**src/rtl/alu_pkg.sv**
```systemverilog
// Shared ALU definitions: opcode encodings and the sequencer FSM state type.
package alu_pkg;

  localparam logic [2:0] ALU_ADD = 3'b000;
  localparam logic [2:0] ALU_SUB = 3'b001;
  localparam logic [2:0] ALU_AND = 3'b010;
  localparam logic [2:0] ALU_OR  = 3'b011;
  localparam logic [2:0] ALU_XOR = 3'b100;
  localparam logic [2:0] ALU_SHL = 3'b101;
  localparam logic [2:0] ALU_SHR = 3'b110;
  localparam logic [2:0] ALU_NOT = 3'b111;

  typedef enum logic [1:0] {
    ST_IDLE = 2'd0,
    ST_EXEC = 2'd1,
    ST_RESP = 2'd2
  } seq_state_t;

endpackage

```
**src/rtl/alu_op_sequencer.sv**
```systemverilog
// Sequences one operation at a time through an external combinational ALU, with accumulator.
// Optional op counter enabled by defining ALU_SEQ_PERF_EN.
module alu_op_sequencer
  import alu_pkg::*;
#(
  parameter int WIDTH = 8
) (
  input  logic             clk,
  input  logic             rst,
`ifdef ALU_SEQ_PERF_EN
  input  logic             op_count_clr,
  output logic [15:0]      op_count,
`endif
  input  logic             req_valid,
  output logic             req_ready,
  input  logic [2:0]       req_op,
  input  logic [WIDTH-1:0] req_a,
  input  logic [WIDTH-1:0] req_b,
  input  logic             req_use_acc,
  output logic [WIDTH-1:0] alu_a,
  output logic [WIDTH-1:0] alu_b,
  output logic [2:0]       alu_sel,
  input  logic [WIDTH-1:0] alu_out,
  input  logic             alu_carry,
  output logic             rsp_valid,
  input  logic             rsp_ready,
  output logic [WIDTH-1:0] rsp_data,
  output logic             rsp_carry,
  output logic             rsp_zero,
  output logic [WIDTH-1:0] acc,
  output logic [1:0]       dbg_state
);

  // Handshakes: a transfer happens on a rising edge where valid && ready are both high;
  // a producer holds valid and its payload stable until that edge, and ready never
  // depends combinationally on valid (both ready and rsp_valid are registered here).
  seq_state_t state;

  assign dbg_state = state;

  always_ff @(posedge clk) begin
    if (rst) begin
      state     <= ST_IDLE;
      req_ready <= 1'b1;
      rsp_valid <= 1'b0;
      rsp_data  <= '0;
      rsp_carry <= 1'b0;
      rsp_zero  <= 1'b0;
      acc       <= '0;
      alu_a     <= '0;
      alu_b     <= '0;
      alu_sel   <= '0;
    end else begin
      case (state)
        ST_IDLE: begin
          if (req_valid && req_ready) begin
            alu_a     <= req_use_acc ? acc : req_a;
            alu_b     <= req_b;
            alu_sel   <= req_op;
            req_ready <= 1'b0;
            state     <= ST_EXEC;
          end
        end
        ST_EXEC: begin
          // The operands have been on the ALU for a full cycle, so its result is settled.
          rsp_data  <= alu_out;
          rsp_carry <= alu_carry;
          rsp_zero  <= (alu_out == '0);
          acc       <= alu_out;
          rsp_valid <= 1'b1;
          state     <= ST_RESP;
        end
        ST_RESP: begin
          if (rsp_ready) begin
            rsp_valid <= 1'b0;
            req_ready <= 1'b1;
            state     <= ST_IDLE;
          end
        end
        default: begin
          state     <= ST_IDLE;
          req_ready <= 1'b1;
          rsp_valid <= 1'b0;
        end
      endcase
    end
  end

`ifdef ALU_SEQ_PERF_EN
  // Clear wins over a simultaneous handshake; the count sticks at all-ones.
  always_ff @(posedge clk) begin
    if (rst || op_count_clr) begin
      op_count <= '0;
    end else if (rsp_valid && rsp_ready && (op_count != 16'hFFFF)) begin
      op_count <= op_count + 16'd1;
    end
  end
`endif

endmodule

```
**config.mk**
```make
export PLATFORM = ihp-sg13g2
export DESIGN_NAME = alu_op_sequencer
export DESIGN_NICKNAME = d
export VERILOG_FILES = /design/src/rtl/alu_pkg.sv /design/src/rtl/alu_op_sequencer.sv
export SDC_FILE = /design/constraint.sdc
export NUM_CORES = 1
export LEC_CHECK = 0
export BUFFER_PORTS_ARGS = -buffer_cell sg13g2_buf_2
export CAP_MARGIN = 20
export CORE_UTILIZATION = 42
export CTS_CLUSTER_DIAMETER = 200
export DETAILED_ROUTE_END_ITERATION = 7
export GPL_ROUTABILITY_DRIVEN = 1
export PLACE_DENSITY = 0.71
export SLEW_MARGIN = 20
export SYNTH_ARGS = -nofsm -noshare
export SYNTH_HDL_FRONTEND = slang
export SYNTH_SLANG_ARGS = --single-unit
```
**constraint.sdc**
```tcl
create_clock -name clk -period 0.8 [get_ports clk]
set_input_delay 0.16 -clock clk [delete_from_list [all_inputs] [get_ports clk]]
set_output_delay 0.16 -clock clk [all_outputs]
set_load 0.02 [all_outputs]
```
# Word level (Yosys, flattened, before mapping)
# Cells that the tools add are included.
[word_totals]
register_bits = 33
inputBits = 33
out_inout_bits = 41
elab_cells = 31
[classes]
eq_ne = 4
mux = 9
n_bitwise = 2
n_reduce_logical = 7
[ops]
columns = ["op", "count"]
rows = [
  ["$logic_not A8 Y1", 1],
  ["$mux W8", 1],
  ["$pmux W1 S3", 2],
  ["$pmux W2 S3", 1],
  ["$reduce_and A2 Y1", 3],
  ["$mux W2", 2],
  ["$ne A2 B2 Y1 const B", 2],
  ["$mux W1", 3],
  ["$reduce_and A3 Y1", 1],
  ["$eq A2 B1 Y1 const B", 1],
  ["$eq A2 B2 Y1 const B", 1],
  ["$logic_not A2 Y1", 1],
  ["$not A1 Y1", 2],
  ["$logic_and A1 B1 Y1", 1],
]

# Depth between registers and ports, before layout
# Gate-level depths: netlist (run 1).
[logic_depth]
word_depth = 3
depth_mapped = 5
mapped_depth_nobuf = 3

# Worst setup path before layout (run 1)
# Ideal clock, no wire load.
[synth_timing]
path_type = "register to register"
startpoint = "register req_ready"
endpoint = "register alu_b[0]"
setup_time_ns = 0.126
t_arrival_ns = 0.678
slack_ns = -0.004
stages_incl_launch_ff = 6
path_buffers = 2
cell_sequence = "dfrbpq_1 -> nor2b_2 -> buf_8 -> buf_16 -> nand3_1 -> a21oi_1"
[synth_between]
elab_chain_cells = 2
[synth_lines]
columns = ["item", "line", "rtl"]
rows = [
  ["from (decl)", "alu_op_sequencer.sv:15", "output logic req_ready,"],
  ["from (signal assigned)", "alu_op_sequencer.sv:44", "req_ready <= 1'b1;"],
  ["from (signal assigned)", "alu_op_sequencer.sv:60", "req_ready <= 1'b0;"],
  ["from (signal assigned)", "alu_op_sequencer.sv:76", "req_ready <= 1'b1;"],
  ["$logic_and A1 B1 Y1", "alu_op_sequencer.sv:56", "if (req_valid && req_ready) begin"],
  ["$reduce_and A2 Y1 (no line)", "--", ""],
  ["to (signal assigned)", "alu_op_sequencer.sv:58", "alu_b <= req_b;"],
  ["to (decl)", "alu_op_sequencer.sv:21", "output logic [WIDTH-1:0] alu_b,"],
]
# No other way between the ends.
# A chain may end at the register's enable or synchronous reset.

# Worst setup path in the final report (run 1)
[layout_timing]
startpoint = "register req_ready"
endpoint = "register alu_a[3]"
[layout_between]
elab_chain_cells = 2
[layout_lines]
columns = ["item", "line", "rtl"]
rows = [
  ["$logic_and A1 B1 Y1", "alu_op_sequencer.sv:56", ""],
  ["$reduce_and A2 Y1 (no line)", "--", ""],
  ["to (signal assigned)", "alu_op_sequencer.sv:57", "alu_a <= req_use_acc ? acc : req_a;"],
  ["to (decl)", "alu_op_sequencer.sv:20", "output logic [WIDTH-1:0] alu_a,"],
]
# No other way between the ends.

==> reports/metrics.yaml, run 1 <==
yosys:
  synth_xor_area_share_pct: 0
  synth_area_um2: 3020
  yosysTopAreaCell: "dfrbpq_1"
  synth_comb_area_leader: "simple AND/OR/NAND/NOR gates"
  ys_seq_area_share_pct: 53.5
  postSynthCellCount: 171
  synth_top_area_share_pct: 53.5
  synthDistinctLibCells: 20
  ys_ff_latch: 33
  synthMuxAreaShare_pct: 4.81
  yosys.area_share.simple_pct: 17.5
  ys_top_cells_by_area: "dfrbpq_1 54%, a21oi_1 9.0%, nor3_1 5.1%, mux2_1 4.8%, nand2_1 4.6%"
  synth-compound-area-share_pct: 13.2
  yosys_warnings: 1
  syn_area_per_cell_um2: 17.7
routing:
  vias_per_cell: 4.95
  post_drt_wl_per_cell_um: 22.4
  ant_nets: 0
  drt-total-wl_um: 6550
  first_pass_iters: 4
  num_vias: 1444
  drt_iter0_drc: 56
  post-route-drc-count: 0
run_status:
  status: "finished with violations"
  violations: "setup timing"
floorplan:
  ioPinCount: 74
  core-area_um2: 7030
  die_y_um: 120
  die_area_um2: 14300
  die_w_um: 120
  tap_cells: 0
  row_count: 22
  initial_core_util_pct: 43.0
placement:
  pre_cts_ws_ps: -30.6
  dpl.cell_count: 275
  hpwlAfterDp_um: 5250
  portBuffers: 73
  gp_congestion: 0.515
  dpl-instance-area_um2: 3830
worst_setup_path:
  crit_path_end_kind: "register"
  critical_path_class: "reg2reg"
  worstPathArrival_ps: 910
  critPathLaunchType: "register"
  critPathRequiredTime_ps: 880
  cp_max_fo: 8
sta:
  setup_slack_ps: -30.9
  finalHoldViolCount: 0
  fmaxAchievable_ghz: 1.20
  worst_slew_pin_slew_ps: 204
  fin_crit_sh_pct: 104
  fin_crit_ps: 831
  hold_ws_ps: 103
  final_max_slew_viol_count: 0
  finalSetupViolCount: 1
  fin_skew_ps: 2.80
  rsz0062_at_grt: "true"
  slew_headroom_pct: 91.9
  drv_fanout: 0
cells_and_area:
  drive_gt1_share_pct: 39.7
  area_growth_pct: 38.9
  finalNetCount: 320
  stdcell_count: 292
  diodes: 0
  final_area_um2: 4190
pwr:
  power_uw: 3860
  powerDensity_nw_per_um2: 920
  leakagePower_uw: 0.200
  ir_drop_uv: 6240
global_routing:
  grt_usage_pct: 6.39
  grt_first_pass_wirelength_um: 9810
  first_global_vias: 1524
  grt_max_degree: 9
  overflow: 0
  antenna_found_initial: 0
clock_network:
  cts_buffer_depth: 2
  clk_pin_slew_worst_paths_ps: 40
  htreeDepth: 3
  cts_tree: "done"
  cts-root-buf: "buf_4"
  numCtsBuffers: 9
  clock_sinks: 33
  clk_latency_ps: 220
flow_run:
  maxCapViolCount: 0
hold_path:
  min_path_type: "in2reg"
flip-flops by register name, indices dropped and copies added, names as in the netlist:
name / cells
acc: 8
alu_a: 8
alu_b: 8
alu_sel: 3
dbg_state: 2
req_ready: 1
rsp_carry: 1
rsp_valid: 1
rsp_zero: 1
area by class of cell:
type	instances	area (µm²)
clock buffer	9	131
multi-input combinational	113	1140
tie	33	240
inverter	1	5.44
sequential	33	1620
clock inverter	7	38.1
timing repair buffer	96	1010
fill	389	2830
path summary, 6_finish.rpt:
check                    startpoint                     end  slack (ps)  depth (start not counted)
max          req_ready$_SDFFE_PP1P_   alu_a[3]$_SDFFE_PP0P_         -30                          4
min                       alu_carry  rsp_carry$_SDFFE_PP0P_         100                          3
max reg2reg  req_ready$_SDFFE_PP1P_   alu_a[3]$_SDFFE_PP0P_         -30                          4
min reg2reg   alu_a[7]$_SDFFE_PP0P_   alu_a[7]$_SDFFE_PP0P_         290                          2
synthesized netlist by cell type:
| cell | number |
|---|---|
| buf_4 | 5 |
| nand2b_1 | 2 |
| nand2b_2 | 1 |
| buf_1 | 12 |
| nor3_1 | 17 |
| buf_8 | 2 |
| o21ai_1 | 14 |
| tiehi | 1 |
| nor2b_2 | 2 |
| nor2b_1 | 3 |
| buf_16 | 2 |
| inv_1 | 1 |
| nand3_1 | 12 |
| nand2_1 | 19 |
| dfrbpq_1 | 33 |
| nor4_1 | 2 |
| nor2_1 | 3 |
| mux2_1 | 8 |
| a21oi_1 | 30 |
| buf_2 | 2 |
worst max-delay path, stage by stage (launching register included):
cell and delay (ps):
dfrbpq_2 200, nor2b_2 160, buf_8 120, a21oi_1 70, nor3_1 130
repair_timing:
| item | CTS | global route |
|---|---|---|
| hold buffers | 0 | 0 |
| gates resized for setup | 4 | 26 |
| pin swaps | 0 | 17 |
| endpoints found under the setup margin | 15 | 32 |
| setup buffers | 0 | 1 |
report_power, final:
group          internal [µW]  switching (µW)  total [µW]
sequential              2370            44.1        2410
combinational            284             317         601
clock                    438             409         847
total                   3090             770        3860
cell usage in the layout, fill, tap and decap left out:
cell / n
nand2_1: 19
mux2_1: 8
tiehi: 33
nor2b_1: 2
nor2_1: 3
dfrbpq_2: 3
nand2b_2: 3
nor3_1: 13
buf_4: 15
buf_2: 76
inv_1: 8
a21oi_1: 25
nor4_1: 2
dfrbpq_1: 30
buf_1: 7
buf_8: 6
buf_16: 1
nor2b_2: 3
o21ai_1: 14
nand3_1: 12
a21oi_2: 5
nor3_2: 4
kinds of logic (layout without fill, tap and decap cells):
family	after synthesis	count (layout)
AO/OA/AOI/OAI	44	44
buffers and inverters	24	113
flip-flops	33	33
multiplexers	8	8
other	1	33
AND/OR/NAND/NOR	61	61
layer usage:
metal / routed length [µm] / global-route usage [%] / vias to the layer above / part of all wire [%]
Metal5: 0 / 0 / - / 0
Metal4: 59 / 0.133 / 0 / 0.90
Metal3: 2600 / 9.20 / 8 / 40
Metal2: 3890 / 17.2 / 621 / 59
Metal1: - / - / 815 / -
through the flow:
| step | utilization, % | setup TNS [ps] |
|---|---|---|
| CTS | 57.3 | -4.41 |
| global route | 59.7 | -186 |
| finish | 59.7 | -30.9 |
| global placement | 54.5 | 0 |
| detailed placement | 54.5 | -137 |
| floorplan | - | 0 |
Power figures use the tool's default switching activity.
==> inputs of run 2 (changes only) <==
--- a/config.mk
+++ b/config.mk
@@ -5,6 +5,7 @@
 export SDC_FILE = /design/constraint.sdc
 export NUM_CORES = 1
 export LEC_CHECK = 0
+export ABC_AREA = 1
 export BUFFER_PORTS_ARGS = -buffer_cell sg13g2_buf_2
 export CAP_MARGIN = 20
 export CORE_UTILIZATION = 42
==> run 2 against run 1 <==
Against the previous run: the run still ends with setup timing unresolved; global-route usage fell by 0.25 points; clock skew barely moved; register-to-register slack barely moved; first-iteration DRC count rose by 27%; power rose by 1.9%; combinational power rose by 3%; flip-flop and latch count did not move; critical path type unchanged; largest power group unchanged.
==> reports/metrics.yaml, run 2 <==
pwr:
  powerDensity_nw_per_um2: 951
  power.internal_uw: 3110
  seqPwrFrac_pct: 62.6
  leakagePower_uw: 0.167
  pwr-share-clk_pct: 21.7
  netSwitchingPower_uw: 819
  switching_share_pct: 20.8
  ir_drop_uv: 12200
  comb_power_share_pct: 15.7
cells_and_area:
  stdcell_count: 317
  layout_commonest_cell: "buf_2"
  area_growth_pct: 43.5
  utilization_pct: 63.1
  layout_common_cells: "75 x buf_2, 41 x nor2_1, 33 x tiehi, 31 x dfrbpq_1, 24 x inv_1"
  top_regs: "acc x8, alu_a x8, alu_b x8"
  drive_gt1_share_pct: 36.3
  final_area_um2: 4140
  diodes: 0
  finalNetCount: 345
placement:
  pre_cts_ws_ps: -75.9
  portBuffers: 73
  dpl.cell_count: 293
  gp_congestion: 0.531
  hpwlAfterDp_um: 5020
  dpl-instance-area_um2: 3810
floorplan:
  core-area_um2: 6550
  row_count: 21
  die_area_um2: 13900
  ioPinCount: 74
  initial_core_util_pct: 44.0
  die_y_um: 118
  die_w_um: 118
  tap_cells: 0
yosys:
  ys_ff_latch: 33
  yosys_warnings: 1
  synth_top_area_share_pct: 56.1
  syn_area_per_cell_um2: 15.6
  postSynthCellCount: 185
  ys_seq_area_share_pct: 56.1
  synthTopCellsByCount: "44 x nor2_1, 33 x dfrbpq_1, 19 x nor3_1"
  yosysMostFrequentCell: "nor2_1"
  yosysTopAreaCell: "dfrbpq_1"
  synth_area_um2: 2880
  ys.flop_type: "dfrbpq_1"
  synthDistinctLibCells: 22
  ys_top_cells_by_area: "dfrbpq_1 56%, nor2_1 11%, nor3_1 6.0%, o21ai_1 5.4%, nand2_1 3.5%"
clock_network:
  numCtsBuffers: 9
  cts_buffer_depth: 2
  htreeDepth: 3
  clock_sinks: 33
  clk_latency_ps: 220
  cts-root-buf: "buf_4"
  cts_tree: "done"
  clk_pin_slew_worst_paths_ps: 40
flow_run:
  maxCapViolCount: 0
sta:
  fmaxAchievable_ghz: 1.20
  fin_crit_ps: 831
  final_max_slew_viol_count: 0
  fin_crit_sh_pct: 104
  fin_skew_ps: 3.24
  finalHoldViolCount: 0
  setup_slack_ps: -31.2
  rsz0062_at_grt: "true"
  worst_slew_pin_slew_ps: 195
  drv_fanout: 0
  slew_headroom_pct: 92.2
  finalSetupViolCount: 3
worst_setup_path:
  reg2reg_depth: 5
  cp_max_fo: 5
  critPathLaunchType: "register"
  critical_path_class: "reg2reg"
  cpPeakStageDelay_ps: 230
  critPathRequiredTime_ps: 890
  timing.critical_path.slowest_stage_cell: "dfrbpq_2"
  worstPathArrival_ps: 920
  crit_path_end_kind: "register"
  path_cells: "inv_4 > nor2_2 > buf_2 > o21ai_1 > a21oi_1"
global_routing:
  first_global_vias: 1529
  grt_usage_pct: 6.14
  grt_first_pass_wirelength_um: 9390
  grt_max_degree: 9
  antenna_found_initial: 0
  overflow: 0
routing:
  vias_per_cell: 4.53
  post-route-drc-count: 0
  post_drt_wl_per_cell_um: 19.6
  drt-total-wl_um: 6230
  first_pass_iters: 4
  num_vias: 1436
  drt_iter0_drc: 71
  ant_nets: 0
hold_path:
  hold_path_depth: 3
  min_path_type: "in2reg"
run_status:
  status: "finished with violations"
  violations: "setup timing"
==> run 2: metal layers <==
layer   routed length, µm  global-route usage [%]  part of all wire, %
Metal2               3650                    16.2                   59
Metal3               2530                    9.20                   41
Metal4                 47                       0                 0.75
Metal5                  0                       0                    0
==> run 2: area by class of cell <==
type                       count  area (µm²)
timing repair buffer         100         942
multi-input combinational    114        1030
fill                         395        2420
clock buffer                   9         131
sequential                    33        1620
clock inverter                 7        38.1
inverter                      21         132
tie                           33         240
==> run 2: power by group through the flow <==
stage / clock network [µW] / registers (µW) / logic (µW)
5_1_grt: 934 / 2470 / 686
2_1_floorplan: 0 / 2560 / 253
3_5_place_dp: 0 / 2480 / 580
3_3_place_gp: 0 / 2480 / 572
6_report: 853 / 2460 / 619
4_1_cts: 858 / 2460 / 593
==> run 2: logic make-up after synthesis <==
| logic type | Yosys count | synth area share (%) |
|---|---|---|
| simple gates | 86 | 24.2 |
| buf+inv | 37 | 10.2 |
| flops | 33 | 56.1 |
| compound gates | 28 | 9.19 |
| other cells | 1 | 0.252 |
==> run 2: worst max-delay path: cells and delay by family, from the launching register on <==
family / cells / cell delay [ps]
flip-flops: 1 / 230
buffers and inverters: 2 / 180
AO/OA/AOI/OAI: 2 / 150
AND/OR/NAND/NOR: 1 / 140
==> run 2: timing repair <==
action,4_1_cts,5_1_grt
hold buffers,0,0
setup buffers,0,8
hold endpoints to repair,0,0
pin swaps,0,6
endpoints found under the setup margin,15,29
gates resized for setup,7,10
==> run 2: final timing paths <==
check                           endpoint                       from  slack, ps
setup / recovery     acc[3]$_SDFFE_PP0P_  dbg_state[0]$_SDFFE_PP0P_        -30
setup reg to reg     acc[3]$_SDFFE_PP0P_  dbg_state[0]$_SDFFE_PP0P_        -30
hold reg to reg   rsp_valid$_SDFFE_PP0P_     rsp_valid$_SDFFE_PP0P_        290
hold / removal       acc[7]$_SDFFE_PP0P_                 alu_out[7]        100
==> run 2: stage by stage <==
| step | setup TNS (ps) | hold WS (ps) | total power [µW] |
|---|---|---|---|
| 2_1_floorplan | -6.97 | 259 | 2810 |
| 3_3_place_gp | -215 | 278 | 3050 |
| 3_5_place_dp | -572 | 286 | 3060 |
| 4_1_cts | -1.49 | 98.3 | 3910 |
| 5_1_grt | -1440 | 94.5 | 4090 |
| 6_report | -53.0 | 101 | 3930 |
==> inputs of run 3 (changes only) <==
--- a/config.mk
+++ b/config.mk
@@ -5,10 +5,11 @@
 export SDC_FILE = /design/constraint.sdc
 export NUM_CORES = 1
 export LEC_CHECK = 0
-export ABC_AREA = 1
+export ABC_AREA = 0
 export BUFFER_PORTS_ARGS = -buffer_cell sg13g2_buf_2
 export CAP_MARGIN = 20
 export CORE_UTILIZATION = 42
+export CTS_BUF_LIST = sg13g2_buf_16
 export CTS_CLUSTER_DIAMETER = 200
 export DETAILED_ROUTE_END_ITERATION = 7
 export GPL_ROUTABILITY_DRIVEN = 1
==> run 3 against run 2 <==
Against the previous run: the run now ends clean; count of clock-buffer cells in the layout unchanged; critical path depth down 1; global-route usage increased by 0.36 points; worst setup slack better by 55 ps; flip-flop and latch count is the same; clock skew up 1.2 ps; utilization shrank 0.70 points; final cell count down 7.6%; wire length increased by 6.0%; sequential power fell by 2%; critical path type unchanged; largest power group unchanged.
==> reports/metrics.yaml, run 3 (synthesis gave the netlist of run 1 again) <==
routing:
  ant_nets: 0
  num_vias: 1452
  first_pass_iters: 4
  vias_per_cell: 4.96
  drt-total-wl_um: 6600
  routed-wl-metal4_um: 119
  wl_metal3_um: 2500
  post-route-drc-count: 0
  post_drt_wl_per_cell_um: 22.5
  drt_iter0_drc: 49
  metal2Wirelength_um: 3980
clock_network:
  cts_hold_buf: 0
  cts_buffer_depth: 2
  cts_tree: "done"
  clock_sinks: 33
  cts-root-buf: "buf_16"
  clk_pin_slew_worst_paths_ps: 20
  clk_latency_ps: 160
  numCtsBuffers: 9
  htreeDepth: 3
sta:
  drv_fanout: 0
  rsz0062_at_grt: "true"
  finalSetupViolCount: 0
  finalHoldViolCount: 0
  setup_tns_ps: 0
  slew_headroom_pct: 91.7
  fin_skew_ps: 4.46
  worst_slew_pin_slew_ps: 207
  final_max_slew_viol_count: 0
  fin_crit_ps: 776
  fin_crit_sh_pct: 97.0
  setup_slack_ps: 23.7
  fmaxAchievable_ghz: 1.29
floorplan:
  die_area_um2: 14300
  tap_cells: 0
  row_count: 22
  initial_core_util_pct: 43.0
  die_w_um: 120
  die_y_um: 120
  ioPinCount: 74
  core-area_um2: 7030
hold_path:
  holdPathEnd: "rsp_carry$_SDFFE_PP0P_"
  hold_path_depth: 3
  hp-start: "alu_carry"
  min_path_type: "in2reg"
global_routing:
  grt_max_degree: 9
  grt_first_pass_wirelength_um: 9980
  antenna_found_initial: 0
  grt_usage_pct: 6.49
  overflow: 0
  first_global_vias: 1517
pwr:
  powerDensity_nw_per_um2: 1200
  ir_drop_uv: 5580
  leakagePower_uw: 0.196
  power_uw: 5250
run_status:
  status: "finished, final reports clean"
cells_and_area:
  diodes: 0
  drive_gt1_share_pct: 37.5
  final_area_um2: 4380
  utilization_pct: 62.4
  multi_input_area_um2: 1130
  area_growth_pct: 45.2
  layout_common_cells: "79 x buf_2, 33 x tiehi, 31 x dfrbpq_1, 29 x a21oi_1, 19 x nand2_1"
  layout_commonest_cell: "buf_2"
  fillers: 367
  regArea_um2: 1620
  top_regs: "acc x8, alu_a x8, alu_b x8"
  finalNetCount: 321
placement:
  dpl-instance-area_um2: 3830
  pre_cts_ws_ps: -30.6
  gp_congestion: 0.515
  portBuffers: 73
  hpwlAfterDp_um: 5250
worst_setup_path:
  r2r-end: "alu_b[5]$_SDFFE_PP0P_"
  crit_path_end_kind: "register"
  worstPathArrival_ps: 800
  critPathLaunchType: "register"
  cp_max_fo: 4
  r2r_start: "req_ready$_SDFFE_PP1P_"
  r2r_slack_ps: 20
  critical_path_class: "reg2reg"
  reg2reg_depth: 4
  critPathRequiredTime_ps: 830
flow_run:
  maxCapViolCount: 0
-- run 3: cell types whose count changed in the layout (fill, tap and decap cells not counted), moves of 8 or more --
cell	previous run	this run
nand3_1	1	12
mux2_1	0	8
buf_16	0	9
buf_1	19	10
a21oi_1	9	29
inv_1	24	8
nor2_1	41	3
-- run 3: critical path: stages, from the launching register on --
cell and delay [ps]:
dfrbpq_2 190, nor2b_2 160, buf_1 120, nand3_1 90, a21oi_1 80
-- run 3: routing by layer --
| metal | part of all wire, % | GRT usage, % | up-vias |
|---|---|---|---|
| Metal5 | 0.12 | 0 | - |
| Metal2 | 60 | 18.0 | 604 |
| Metal4 | 1.8 | 0 | 2 |
| Metal3 | 38 | 9.07 | 28 |
| Metal1 | - | - | 818 |
-- run 3: how the worst max path moves through the flow --
stage                                          from               endpoint  slack [ps]  depth (start not counted)
after floorplan           dbg_state[1]$_SDFFE_PP0P_  alu_b[6]$_SDFFE_PP0P_          30                          4
after global placement    dbg_state[1]$_SDFFE_PP0P_  alu_b[3]$_SDFFE_PP0P_          20                          4
after detailed placement  dbg_state[1]$_SDFFE_PP0P_  alu_b[3]$_SDFFE_PP0P_         -30                          4
after CTS                    req_ready$_SDFFE_PP1P_  alu_b[3]$_SDFFE_PP0P_          -4                          4
after global routing      dbg_state[1]$_SDFFE_PP0P_  alu_b[3]$_SDFFE_PP0P_         -30                          5
final                        req_ready$_SDFFE_PP1P_  alu_b[5]$_SDFFE_PP0P_          20                          4
-- run 3: final cells by class --
cell class                 count  share of cell area, %
sequential                    33                   37.0
multi-input combinational    113                   25.8
timing repair buffer          97                   21.5
clock buffer                   9                   9.31
tie                           33                   5.46
clock inverter                 7                  0.869
inverter                       1                  0.124
-- run 3: timing repair --
item / in CTS / in global routing
endpoints found under the setup margin: 12 / 30
resized for setup: 3 / 14
setup buffers: 0 / 2
pin swaps: 0 / 5
-- run 3: report_power, final --
| group | internal [µW] | total (µW) | switching, µW |
|---|---|---|---|
| registers | 2380 | 2420 | 41.9 |
| clock network | 1660 | 2260 | 602 |
| logic | 260 | 573 | 313 |
| total | 4290 | 5250 | 956 |
-- run 3: per-stage QoR --
step                      hold slack, ps  instances
final                                171        293
after global routing                 170        293
after CTS                            165        291
after detailed placement             287        275
after global placement               284        275
after floorplan                      266        203
